<file path="src/rtl/mem_arb_pkg.sv">
// Shared types and helpers for the memory arbiter and its picker.
// Holds FSM state encoding, requester limit and address-width helper.
package mem_arb_pkg;

    localparam int MAX_REQ = 8;

    typedef enum logic [1:0] {
        ST_IDLE   = 2'd0,
        ST_ACCESS = 2'd1,
        ST_DONE   = 2'd2
    } state_t;

    function automatic int addr_width(input int size);
        return (size > 1) ? $clog2(size) : 1;
    endfunction

endpackage

</file>
<file path="src/rtl/mem_arbiter_rr_picker.sv">
// Combinational round-robin picker: first set request after last_grant.
// Search wraps modulo N; valid is low when no request is pending.
module rr_picker #(
    parameter int N  = 2,
    parameter int IW = 1
) (
    input  logic [N-1:0]  req,
    input  logic [IW-1:0] last_grant,
    output logic          valid,
    output logic [IW-1:0] winner
);

    logic [IW-1:0] idx;

    // Walk N positions starting one past last_grant; keep the first hit.
    always_comb begin
        valid  = 1'b0;
        winner = '0;
        idx    = last_grant;
        for (int i = 0; i < N; i++) begin
            idx = (idx == IW'(N - 1)) ? '0 : idx + 1'b1;
            if (req[idx] && !valid) begin
                valid  = 1'b1;
                winner = idx;
            end
        end
    end

endmodule

</file>
<file path="src/rtl/mem_arbiter.sv">
// Round-robin arbiter sharing one memory port, one transaction in flight.
// Optional MEM_ARB_LOCK_EN adds a lock port for back-to-back locked access.
module mem_arbiter
    import mem_arb_pkg::*;
#(
    parameter int MEM_WIDTH = 32,
    parameter int MEM_SIZE  = 256,
    parameter int NUM_REQ   = 2,
    localparam int AW = addr_width(MEM_SIZE),
    localparam int IW = (NUM_REQ > 1) ? $clog2(NUM_REQ) : 1
) (
    input  logic                         clk,
    input  logic                         reset,
    input  logic [NUM_REQ-1:0]           req,
    input  logic [NUM_REQ*AW-1:0]        req_addr,
    input  logic [NUM_REQ-1:0]           req_write_en,
    input  logic [NUM_REQ-1:0]           req_read_en,
    input  logic [NUM_REQ*MEM_WIDTH-1:0] req_write_val,
    output logic [NUM_REQ-1:0]           ack,
    output logic [MEM_WIDTH-1:0]         read_val,
    output logic [AW-1:0]                mem_addr,
    output logic                         mem_write_en,
    output logic                         mem_read_en,
    output logic [MEM_WIDTH-1:0]         mem_write_val,
    input  logic [MEM_WIDTH-1:0]         mem_read_val
`ifdef MEM_ARB_LOCK_EN
    ,
    input  logic [NUM_REQ-1:0]           lock
`endif
);

    state_t        state;
    logic [IW-1:0] grant_idx;
    logic [IW-1:0] last_grant;
    logic          pick_valid;
    logic [IW-1:0] pick_idx;

    logic [AW-1:0]        sel_addr;
    logic                 sel_we;
    logic                 sel_re;
    logic [MEM_WIDTH-1:0] sel_wval;

    rr_picker #(
        .N  (NUM_REQ),
        .IW (IW)
    ) u_pick (
        .req        (req),
        .last_grant (last_grant),
        .valid      (pick_valid),
        .winner     (pick_idx)
    );

    assign sel_addr = req_addr[grant_idx*AW +: AW];
    assign sel_we   = req_write_en[grant_idx];
    assign sel_re   = req_read_en[grant_idx];
    assign sel_wval = req_write_val[grant_idx*MEM_WIDTH +: MEM_WIDTH];

    // Memory port is live only during ACCESS; write beats read.
    always_comb begin
        mem_addr      = '0;
        mem_write_en  = 1'b0;
        mem_read_en   = 1'b0;
        mem_write_val = '0;
        if (state == ST_ACCESS) begin
            mem_addr      = sel_addr;
            mem_write_val = sel_wval;
            mem_write_en  = sel_we;
            mem_read_en   = sel_re && !sel_we;
        end
    end

    // Arbitration FSM with registered grant, ack pulse and read data.
    always_ff @(posedge clk or negedge reset) begin
        if (!reset) begin
            state      <= ST_IDLE;
            grant_idx  <= '0;
            last_grant <= IW'(NUM_REQ - 1);
            ack        <= '0;
            read_val   <= '0;
        end else begin
            ack <= '0;
            unique case (state)
                ST_IDLE: begin
                    if (pick_valid) begin
                        grant_idx <= pick_idx;
                        state     <= ST_ACCESS;
                    end
                end
                ST_ACCESS: begin
                    read_val <= (sel_re && !sel_we) ? mem_read_val : '0;
                    ack      <= NUM_REQ'(1) << grant_idx;
                    state    <= ST_DONE;
                end
                ST_DONE: begin
`ifdef MEM_ARB_LOCK_EN
                    if (lock[grant_idx] && req[grant_idx]) begin
                        state <= ST_ACCESS;
                    end else begin
                        last_grant <= grant_idx;
                        state      <= ST_IDLE;
                    end
`else
                    last_grant <= grant_idx;
                    state      <= ST_IDLE;
`endif
                end
                default: state <= ST_IDLE;
            endcase
        end
    end

endmodule

</file>
<file path="config.mk">
export PLATFORM = ihp-sg13g2
export DESIGN_NAME = mem_arbiter
export DESIGN_NICKNAME = d
export VERILOG_FILES = /design/src/rtl/mem_arb_pkg.sv /design/src/rtl/mem_arbiter_rr_picker.sv /design/src/rtl/mem_arbiter.sv
export SDC_FILE = /design/constraint.sdc
export NUM_CORES = 1
export LEC_CHECK = 0
export BUFFER_PORTS_ARGS = -buffer_cell sg13g2_buf_4
export CORE_ASPECT_RATIO = 1.2
export CORE_MARGIN = 20
export CORE_UTILIZATION = 47
export CTS_BUF_LIST = sg13g2_buf_4
export DETAILED_ROUTE_END_ITERATION = 16
export GPL_TIMING_DRIVEN = 0
export PLACE_DENSITY = 0.95
export SETUP_SLACK_MARGIN = 0.15
export SYNTH_ARGS = -nofsm -noshare
export SYNTH_HDL_FRONTEND = slang
export SYNTH_SLANG_ARGS = --single-unit
</file>
<file path="constraint.sdc">
create_clock -name clk -period 2.75 [get_ports clk]
set_clock_uncertainty 0.2 [all_clocks]
set_input_delay 0.55 -clock clk [delete_from_list [all_inputs] [get_ports clk]]
set_output_delay 0.55 -clock clk [all_outputs]
set_load 0.02 [all_outputs]
</file>
Word level (Yosys, flattened, before mapping)

Cells that the tools add are included.

Flip-flop bits (word level): 38
Input bits: 120

$add $sub $neg: 2
Order comparisons: 3
Equality and inequality tests: 3
Shifts and indexed selects: 3
Muxes and demuxes: 22
Reductions and logical operators: 6

Operators by type and width:

| kind                                                                   | number |
|---|---|
| 32-bit two-way mux                                                     | 2 |
| 64-bit by 7-bit variable part select with 32-bit output                | 1 |
| 1-bit two-way mux                                                      | 16 |
| 16-bit by 5-bit variable part select with 8-bit output                 | 1 |
| 8-bit two-way mux                                                      | 1 |
| 1-bit by 2-bit < comparator with 1-bit output (second input constant)  | 3 |
| 2-bit two-way mux                                                      | 2 |
| 2-bit case mux with 2 select lines                                     | 1 |
| 1-bit adder (second input constant)                                    | 2 |
| 2-bit by 1-bit equality test with 1-bit output (second input constant) | 1 |
| 2-bit equality test (second input constant)                            | 1 |
| 1-bit logical AND                                                      | 2 |
| 1-bit zero test                                                        | 2 |
| 2-bit zero test                                                        | 1 |
| 2-bit inequality test (second input constant)                          | 1 |
| 2-bit AND reduction                                                    | 1 |
| 1-bit by 1-bit << shifter with 2-bit output (first input constant)     | 1 |

Depth between registers and ports, before layout

Gate-level depths: netlist of run 1.

Depth in word-level cells: 10
Gate-level depth with buffers: 6

Hierarchy

From an unflattened synthesis of run 1, not the netlist that was laid out.

Cell total of the unflattened synthesis: 300
Area, all modules: 4173.1 um^2

Modules (own cells, without submodules):

| module      | times used | cells an instance | area an instance (um^2) | seq. area each (um^2) |
|---|---|---|---|---|
| mem_arbiter | 1          | 297               | 4149.5                  | 1861.6 |
| rr_picker   | 1          | 3                 | 23.6                    | 0.0 |

Least setup slack after synthesis of run 1

OpenSTA, ideal clock, no wires.

Path kind: input to output
From: input port req_write_en[0]
To: output port mem_read_en
Arrival: 1.012 ns
Data required time: 2.000 ns
Slack: 0.988 ns
Stages on the path: 5
Buffers on the path: 2
Cell sequence: nor2_1 a22oi_1 buf_8 buf_16 nor2_1

Longest elaborated chain between the ends: 5

Ends and longest elaborated chain:

| item                                                  | RTL line          | source |
|---|---|---|
| start: declaration                                    | mem_arbiter.sv:16 | `input logic [NUM_REQ-1:0] req_write_en,` |
| 1-bit two-way mux (not written as such) (2 in series) | mem_arbiter.sv:54 | `assign sel_we = req_write_en[grant_idx];` |
| 1-bit zero test                                       | mem_arbiter.sv:68 | `mem_read_en = sel_re && !sel_we;` |
| 1-bit logical AND                                     | mem_arbiter.sv:68 |  |
| 1-bit two-way mux                                     | mem_arbiter.sv:64 | `if (state == ST_ACCESS) begin` |
| end: declaration                                      | mem_arbiter.sv:23 | `output logic mem_read_en,` |

No other way between the ends. The select of a mux whose other input is x is not followed.

Final worst setup path of run 1

From: register state[1]
To: output port mem_addr[2]

Longest elaborated chain between the ends: 2

Ends and longest elaborated chain:

| item                                           | RTL line          | source |
|---|---|---|
| start: declaration                             | mem_arbiter.sv:32 | `state_t state;` |
| start signal: assignment                       | mem_arbiter.sv:75 | `state <= ST_IDLE;` |
| start signal: assignment                       | mem_arbiter.sv:86 | `state <= ST_ACCESS;` |
| start signal: assignment                       | mem_arbiter.sv:92 | `state <= ST_DONE;` |
| 2-bit by 1-bit equality test with 1-bit output | mem_arbiter.sv:64 |  |
| 8-bit two-way mux                              | mem_arbiter.sv:64 |  |
| end: declaration                               | mem_arbiter.sv:21 | `output logic [AW-1:0] mem_addr,` |

No other way between the ends.

==> results list, run 1 <==
- Cell variety after synth: 17
* Setup Crit Path Kind: reg -> out
* Area of all sequential standard cells: 0.00186 mm²
* Final number of setup-violating endpoints: 0
* Via count: 2933
- After detailed routing, the average wire length per cell comes to 30.3 µm.
* Worst hold path startpoint: read_val[3]$_DFFE_PN0P_
* PostCTS Resize Cnt: 0
- For the worst setup path, the data arrival time is 1.40 ns.
* Total power per unit cell area: 444 mW/mm²
- Clk Tree Root Cell: sg13g2_buf_4
- The number of hold buffers added after CTS was 0.
- Of all nets on the critical path, the largest fanout is 8.
- Worst Setup End Kind: output pin
- Count of standard-cell rows: 26
- Entering global routing, the biggest net connects 9 pins.
- The initial antenna violation count was 0.
* Core footprint: 0.00840 mm²
* Starting utilization of the core area: 0.497
- Register area share after synthesis: 0.446
- During placement, the flow inserted port buffers numbering 195.
- Final number of hold-violating endpoints: 0
* Internal reg-to-reg setup slack: 1.33 ns
* Highest ir drop seen on vdd: 4.76 mV
- For this run, the number of Yosys warnings is 1.
- 196 I/O pins were placed.
* Setup crit start kind: flop
- Wire length of the first global-routing pass: 23000 µm
- The max-fanout violation count came to 0.
- Post-CTS setup buffer count: 0
- The total overflow left after global routing is 0.
* Synthesized flop and latch total: 38
- CTS built an H-tree with a depth of 3.
- After detailed routing, the total wire length is 16200 µm.
- STA puts the critical path data required time at 2.00 ns.
* Half-perimeter wire length after detailed placement: 14200 µm
- Die outline width: 126 µm
- Min-Delay Path Class: reg -> reg
- Post-detailed-route via-to-cell ratio: 5.47
* Remaining max-slew budget at the tightest pin: 0.905
* Clock tree from TritonCTS: built
- Setup slack closes at 0.604 ns.
* Fraction of synthesized cell area taken by the top area cell type: 0.446
- In this run the remaining antenna-violating nets after routing total 0.
- Cells after synthesis: 300
* Origin of the critical flop-to-flop path: state[1]$_DFFE_PN0P_
- Final worst-path cycle share: 0.780
* Number of buffers created by CTS: 9
* Setup TNS: 0 ns
- Count of filler cells inserted in the layout: 299
* Total number of clock tree sinks: 38
- Final core area utilization: 0.876
- Summed over all cells, the static leakage comes to 150 nW.
- Total count of max-transition violations in the final report: 0
* Fraction of layout cells with a size suffix above 1: 0.422
* Router iterations before antenna repair: 4
* Post-synthesis to final-layout area growth: 76.5%
* Final net count: 656
- Number of design-rule violations left by the first detailed-router iteration: 199
- Net count of the mapped netlist: 420
- The flow ran to the end, and the final reports show no timing, DRC or antenna violations.
- Setup repair after global routing missed its margin: false
- For the pin with the worst max-slew slack, the measured transition is 0.239 ns.
- The clock passes through at most 2 buffers.
* Mapped Area: 0.00417 mm²
- Area taken by multi-input logic gates: 0.00194 mm²
- Global-route usage over all layers: 0.121
* Worst setup slack after placement: 0.691 ns
- Tap insertion was completed with 0 tapcells.
* Clk Latency, worst-skew pair: 0.22 ns
* Die footprint: 0.0180 mm²
- The most critical setup path has its startpoint at state[1]$_DFFE_PN0P_.
- Routability congestion estimate: 0.640
* Remaining design rule violation count: 0
- Synth area leaders: sg13g2_dfrbpq_1, sg13g2_nand2_1, sg13g2_a21oi_1
* Maxcap violations: 0
* Largest area contributor in the synthesized netlist: sg13g2_dfrbpq_1
* Minimum clock period: 2.15 ns
* Average footprint of a synthesized cell: 13.9 µm²
* F_max: 0.466 GHz
- Across all hold checks on the routed design, the worst slack comes to 0.0867 ns.
- PnR Total Power: 3.27 mW
* Clock slew seen by the registers of the worst setup and hold paths: 0.04 ns
- The die is 143 µm tall.
* # diodes: 0
- Number of global-route vias before repair: 2842
## worst max-delay path: stages (launching register included)
cell             delay, ns
sg13g2_dfrbpq_1       0.20
sg13g2_nand2b_2       0.15
sg13g2_buf_2          0.11
sg13g2_buf_1          0.16
sg13g2_buf_2          0.13
sg13g2_buf_1          0.15
sg13g2_a21oi_1        0.14
sg13g2_buf_4          0.14
## cells in the mapped netlist
| library cell | instances |
|---|---|
| sg13g2_nor2b_2 | 1 |
| sg13g2_dfrbpq_1 | 38 |
| sg13g2_a22oi_1 | 1 |
| sg13g2_nand2b_1 | 42 |
| sg13g2_inv_1 | 2 |
| sg13g2_buf_1 | 6 |
| sg13g2_or2_1 | 1 |
| sg13g2_buf_2 | 14 |
| sg13g2_nor2_1 | 3 |
| sg13g2_nand2b_2 | 1 |
| sg13g2_inv_2 | 1 |
| sg13g2_o21ai_1 | 36 |
| sg13g2_buf_8 | 2 |
| sg13g2_nand2_1 | 106 |
| sg13g2_buf_16 | 3 |
| sg13g2_a21oi_1 | 42 |
| sg13g2_and2_1 | 1 |
## kinds of logic after synthesis
kind of cell | share of synthesized area
simple gates | 0.292
compound gates | 0.172
flops | 0.446
buf+inv | 0.0892
## registers in the layout, indices dropped and copies added (netlist names)
name        count
grant_idx       1
state           2
read_val       32
last_grant      1
ack             2
## final cells by class
class                   count  area share
clock buffers               9      0.0178
flip-flops and latches     38       0.253
clock inverters             2     0.00148
plain buffers              25      0.0481
repair buffers            225       0.414
inverters                   3     0.00247
multi-input cells         234       0.263
## worst paths after layout
kind	endpoint	cells past startpoint
min in group asynchronous	state[1]$_DFFE_PN0P_	2
max	mem_addr[2]	7
max reg2reg	read_val[8]$_DFFE_PN0P_	7
max in group asynchronous	read_val[12]$_DFFE_PN0P_	4
min	read_val[3]$_DFFE_PN0P_	2
min reg2reg	read_val[3]$_DFFE_PN0P_	2
## cell usage in the layout (no fill, tap or decap), drive strengths merged
| master | Yosys | final |
|---|---|---|
| a22oi | 1 | 1 |
| or2 | 1 | 1 |
| dfrbpq | 38 | 38 |
| nor2 | 3 | 3 |
| o21ai | 36 | 36 |
| a21oi | 42 | 42 |
| nand2 | 106 | 106 |
| nand2b | 43 | 43 |
| buf | 25 | 259 |
| inv | 3 | 5 |
| and2 | 1 | 1 |
| nor2b | 1 | 1 |
## layer usage
layer | GRT usage | routed length [µm]
Metal3 | 0.174 | 6980
Metal2 | 0.325 | 8630
Metal4 | 0.00617 | 636
Metal5 | 0 | 0
## power breakdown
group / internal [mW] / switching (mW)
logic: 0.854 / 0.941
registers: 1.12 / 0.104
clock network: 0.122 / 0.124
## stage by stage
stage	area (µm²)	instances
floorplan	4170	300
finish	7360	536
global placement	7000	495
global route	7360	536
detailed placement	7220	525
CTS	7360	536
Note: power is estimated with default switching activity, not from simulation.
==> run 2: changes to the inputs <==
- CORE_UTILIZATION: 47 -> 39
- PLACE_DENSITY: 0.95 -> 0.87
- clock period: 2.75 -> 1.79 ns (I/O delays scaled with it)
==> results list, run 2 (same netlist as run 1, synthesis figures left out) <==
- The clock net in this run drives a total of 38 sinks.
- The number of max-slew violations in the final report was 0.
- For hold timing, the worst endpoint is read_val[22]$_DFFE_PN0P_.
* Setup crit start kind: flop
* Internal reg-to-reg setup slack: 0.24 ns
- Setup repair after global routing could not meet its margin everywhere.
* Leakage dissipation: 241 nW
- The number of antenna diodes in the final layout is 0.
* Clk Latency, worst-skew pair: 0.22 ns
- TritonCTS built the clock tree.
- Subtracting the final worst setup slack from the clock period gives 1.70 ns.
- Worst setup slack after placement: 0.0889 ns
- Maxcap violations: 0
- In the routed design, unresolved DRC markers number 0.
* F_max: 0.588 GHz
* Setup Crit Path Kind: reg -> out
* Number of hold-repair buffers added at the cts stage: 0
- In this design, the critical path's most frequently occurring cell is sg13g2_buf_8.
- After global routing, the most crowded layer is Metal2.
* Maximum buffer depth of the clock tree: 2
- Signal arrival time at the worst endpoint: 1.14 ns
- Post-detailed-route via-to-cell ratio: 5.51
* Final routed wire length divided by cell count: 31.8 µm
- Detailed Route WL: 17300 µm
* Starting utilization of the core area: 0.404
- Number of antenna violations at the first check in global routing: 0
* Highest-count cells in the layout ignoring fill and taps: sg13g2_buf_4, sg13g2_nand2_1, sg13g2_nand2b_1, sg13g2_buf_8, sg13g2_dfrbpq_1
* Worst hold path startpoint: read_val[22]$_DFFE_PN0P_
- Global-route track usage on Metal3: 0.164
- The largest registers in the layout are read_val (32), ack (2), state (2).
- The flow ran to the end, and the final reports show no timing, DRC or antenna violations.
* Most common cell after layout, fill and taps aside: sg13g2_buf_4
- For the worst setup path, the data required time is 1.23 ns.
- The register with the most flip-flops in the layout has 32 of them.
* Die footprint: 0.0206 mm²
- Global-route usage over all layers: 0.102
- The design received a total of 0 well taps at floorplan.
* Count of pins on the block boundary: 196
- The hold violation count in the final report is 0.
- More flip-flops sit in one register than any other, and that register is read_val.
* Die height: 153 µm
- Along the worst hold path, the cell count comes to 2.
- In the finished design, the share of the clock period the worst path needs comes to 0.950.
* Clock slew seen by the registers of the worst setup and hold paths: 0.04 ns
- Remaining max-slew budget at the tightest pin: 0.905
* Number of design-rule violations left by the first detailed-router iteration: 196
- Slowest stage delay, CP: 0.19 ns
- Pin count of the biggest net entering global routing: 9
* Half-perimeter wire length after detailed placement: 13200 µm
- The worst setup path is captured at an output pin.
* Number of global-route vias before repair: 2859
- Final number of setup-violating endpoints: 0
* Aggregate global routing overflow: 0
- The max-fanout violation count is 0.
- Before antenna repair, the detailed router went through 4 iterations.
- The signal on the critical path passes through buf_8, buf_2, buf_8, buf_8, buf_8, nand2_1, a21oi_2, buf_8.
* Number of buffers created by CTS: 9
* Post-synthesis to final-layout area growth: 96.8%
- Slew at the pin with the worst max-slew slack: 0.239 ns
- Slowest CP cell: sg13g2_dfrbpq_1
- CP delay by family, top: buffers and inverters
- Via count: 2996
- Fraction of layout cells with a size suffix above 1: 0.515
- Core footprint: 0.0103 mm²
* Metal2 usage in global routing: 0.253
* Total power per unit cell area: 706 mW/mm²
* Critical path peak fanout: 8
- Buffers plus inverters on the worst setup path: 6
* Number of levels in the clock H-tree: 3
- Finished layout cell area: 0.00821 mm²
- The first global-routing pass estimated 22400 µm of wire.
- Metal4 track demand over resource in global routing: 0
- In this run the cell area measured after placement is 0.00721 mm².
- The worst-case IR drop observed on VDD is 12.1 mV.
* Number of nets with antenna violations after routing: 0
* Clk Tree Root Cell: sg13g2_buf_4
- Count of filler cells inserted in the layout: 381
* Count of standard-cell rows: 29
* Routability congestion estimate: 0.569
- The critical path runs through a total of 8 cells.
* Min-Delay Path Class: reg -> reg
- Setup TNS: 0 ns
* Port Buffers: 195
* Die outline width: 134 µm
- Minimum setup slack in the final design: 0.0900 ns
* Number of cells on the worst reg-to-reg path: 8
* Final net count: 664
* Capture instance of the worst register-to-register path: read_val[30]$_DFFE_PN0P_
- Origin of the critical flop-to-flop path: grant_idx$_DFFE_PN0P_
[run 2: cell count changes in the layout (fill, tap and decap cells not counted), sizes merged]
cell / change
buf: +8
[run 2: layer usage]
layer   vias to the layer above  wire [µm]
Metal1                     1494          -
Metal2                     1391       8780
Metal4                        0        681
Metal5                        -          0
Metal3                      111       7840
[run 2: stage by stage]
stage          total power, mW   util  hold WS, ns  std cells
5_1_grt                   6.07  0.796       0.0793        544
3_3_place_gp              4.41  0.679       0.0733        495
4_1_cts                   5.39  0.754       0.0848        539
2_1_floorplan             3.21      -       0.0641        300
6_report                  5.79  0.796       0.0881        544
3_5_place_dp              4.59  0.699       0.0782        524
[run 2: worst register-to-register path, delay by kind of cell, from the launching register on]
kind / cells / stage delay (ns)
buffers and inverters: 5 / 0.72
flip-flops: 1 / 0.18
AO/OA/AOI/OAI: 2 / 0.25
AND/OR/NAND/NOR: 1 / 0.08
[run 2: timing repair]
action / 4_1_cts / 5_1_grt
pin swaps: 4 / 8
setup buffers: 4 / 5
endpoints found under the setup margin: 42 / 40
resized for setup: 61 / 51
[run 2: cell type report]
cell class                      count  area, µm²  area share
Clock buffer                        9        131      0.0159
Buffer                             25        506      0.0617
Clock inverter                      2       10.9     0.00133
Timing Repair Buffer              233       3560       0.434
Sequential cell                    38       1860       0.227
Multi-Input combinational cell    234       2120       0.258
Inverter                            3       18.1     0.00221
[run 2: how the worst max path moves through the flow]
stage / start / endpoint
2_1_floorplan: req_write_en[0] / mem_read_en
3_3_place_gp: req_write_en[0] / mem_read_en
3_5_place_dp: grant_idx$_DFFE_PN0P_ / mem_write_val[24]
4_1_cts: grant_idx$_DFFE_PN0P_ / mem_read_en
5_1_grt: grant_idx$_DFFE_PN0P_ / mem_write_val[18]
6_report: grant_idx$_DFFE_PN0P_ / mem_write_val[18]
[run 2: power breakdown]
group	switching, mW	internal, mW	total (mW)
logic	1.65	1.90	3.54
clock network	0.191	0.187	0.378
registers	0.146	1.72	1.87
total	1.98	3.81	5.79
==> run 3: changes to the inputs <==
- MAX_ROUTING_LAYER: default -> Metal4
==> results list, run 3 (same netlist as run 1, synthesis figures left out) <==
- Result of the run: finished, final reports clean
- The core region is 0.0103 mm².
* Die height: 153 µm
- Critical path peak fanout: 8
- The clock passes through at most 2 buffers.
- Setup repair after global routing missed its margin: true
- Highest Signal Layer: Metal4
- 0 antenna diodes ended up in the layout.
* Final worst-path cycle share: 0.929
- Setup violations remaining at the end of the flow were counted as 0.
* Port Buffers: 195
* Count of pins on the block boundary: 196
- Static timing analysis puts the maximum clock frequency at 0.601 GHz.
- In this run the tightest slew margin relative to its limit is 0.905.
- Total power per unit cell area: 705 mW/mm²
* Sum of routed wire segments on Metal2: 8880 µm
- Number of design-rule violations left by the first detailed-router iteration: 173
- Clk Latency, worst-skew pair: 0.22 ns
- Detailed-routed wire length on Metal4: 373 µm
- The register with the most flip-flops in the layout has 32 of them.
- The floorplan step defined a die boundary enclosing 0.0206 mm².
- Global-route usage over all layers: 0.141
- Most common cell after layout, fill and taps aside: sg13g2_buf_4
- Entering global routing, the biggest net connects 9 pins.
- The max-fanout violation count is 0.
- The hold violation count in the final report is 0.
- After clock tree synthesis, the clock-pin slew on the worst setup and hold paths is 0.04 ns.
- Of the cells placed in the final design, the portion with a size suffix greater than 1 is 0.516.
- Number of antenna violations at the first check in global routing: 0
- After detailed routing, the number of remaining DRC violations is 0.
- The HPWL after detailed placement is 13200 µm.
* Crit path required time: 1.23 ns
- The tool flagged a number of max-cap violations equal to 0.
* Final net count: 663
* Highest-count cells in the layout ignoring fill and taps: sg13g2_buf_4, sg13g2_nand2_1, sg13g2_nand2b_1, sg13g2_buf_8, sg13g2_dfrbpq_1
- Die outline width: 134 µm
- The number of max-slew violations in the final report came to 0.
* Router iterations before antenna repair: 4
* Leakage dissipation: 242 nW
- The H-tree was split into 3 levels.
- Detailed routing placed a total of 7810 µm of wire on Metal3.
* Minimum setup slack in the final design: 0.127 ns
- Top register by number of flip-flops: read_val
- In the final timing run, aggregate negative setup slack is 0 ns.
- The congestion estimate from routability-driven global placement came to 0.710.
- Worst setup slack after placement: 0.0889 ns
* Min-Delay Path Class: reg -> reg
- Signal arrival time at the worst endpoint: 1.10 ns
* Via count: 2960
- Clock tree synthesis inserted a total of 9 buffers.
- Count of standard-cell rows: 29
- Registers with the most flip-flops: read_val (32), ack (2), state (2)
- Highest ir drop seen on vdd: 8.08 mV
* Setup crit start kind: flop
- Number of tap instances: 0
- Count of filler cells inserted in the layout: 382
- Total number of clock tree sinks: 38
- In this run the remaining antenna-violating nets after routing total 0.
* Post-detailed-route via-to-cell ratio: 5.45
- Clock tree from TritonCTS: built
- Number of global-route vias before repair: 2910
* Starting utilization of the core area: 0.404
* Aggregate global routing overflow: 0
* Clk Tree Root Cell: sg13g2_buf_4
* Final routed wire length divided by cell count: 31.4 µm
* Wire length of the first global-routing pass: 22500 µm
- Worst Setup End Kind: output pin
- Setup Crit Path Kind: reg -> out
- For the finished layout, the period the worst path requires is 1.66 ns.
- At the pin with the least slew margin, the transition time is 0.239 ns.
- Detailed Route WL: 17100 µm
- Post-synthesis to final-layout area growth: 96.1%
[run 3: cell types whose count changed in the layout (fill, tap and decap cells not counted)]
cell	delta
sg13g2_buf_1	-1
sg13g2_buf_16	-1
sg13g2_buf_8	+1
[run 3: critical path, stage by stage, from the launching register on]
cell             delay, ns
sg13g2_dfrbpq_1       0.19
sg13g2_buf_8          0.08
sg13g2_buf_2          0.09
sg13g2_buf_8          0.09
sg13g2_buf_8          0.08
sg13g2_buf_8          0.08
sg13g2_nand2_1        0.07
sg13g2_a21oi_1        0.09
sg13g2_buf_4          0.12
[run 3: area by class of cell]
| class | count | area, µm² | area share |
|---|---|---|---|
| repair buffers | 232 | 3550 | 0.434 |
| multi-input cells | 234 | 2120 | 0.259 |
| flip-flops and latches | 38 | 1860 | 0.228 |
| plain buffers | 25 | 484 | 0.0592 |
| clock buffers | 9 | 131 | 0.0160 |
| inverters | 3 | 18.1 | 0.00222 |
| clock inverters | 2 | 10.9 | 0.00133 |
[run 3: metrics by stage]
stage	area, µm²	util	power [mW]	instances	hold WS [ns]
after global routing	8180	0.793	6.03	543	0.0801
after floorplan	4170	-	3.21	300	0.0641
after global placement	7000	0.679	4.41	495	0.0733
after detailed placement	7210	0.699	4.59	524	0.0782
final	8180	0.793	5.76	543	0.0872
after CTS	7780	0.754	5.39	539	0.0848
[run 3: worst paths after layout]
kind | startpoint | to | slack (ns) | depth (start not counted)
worst max register to register | grant_idx$_DFFE_PN0P_ | read_val[30]$_DFFE_PN0P_ | 0.24 | 8
worst min-delay path | read_val[14]$_DFFE_PN0P_ | read_val[14]$_DFFE_PN0P_ | 0.09 | 2
min in group asynchronous | reset | state[0]$_DFFE_PN0P_ | 0.29 | 2
worst min register to register | read_val[14]$_DFFE_PN0P_ | read_val[14]$_DFFE_PN0P_ | 0.09 | 2
max in group asynchronous | reset | read_val[21]$_DFFE_PN0P_ | 0.74 | 3
worst max-delay path | grant_idx$_DFFE_PN0P_ | mem_write_val[25] | 0.13 | 8
[run 3: power by group]
part | switching [mW] | internal [mW]
combinational | 1.64 | 1.88
sequential | 0.145 | 1.72
clock | 0.191 | 0.187
total | 1.98 | 3.79
[run 3: per-layer routing]
layer	global-route usage	vias up
Metal4	0	0
Metal1	-	1491
Metal5	-	-
Metal2	0.250	1373
Metal3	0.165	96
[run 3: repair_timing]
item,4_1_cts,5_1_grt
pin swaps,4,8
setup buffers,4,4
hold buffers,0,0
setup endpoints to repair,42,39
cloned,0,0
gates resized for setup,61,50
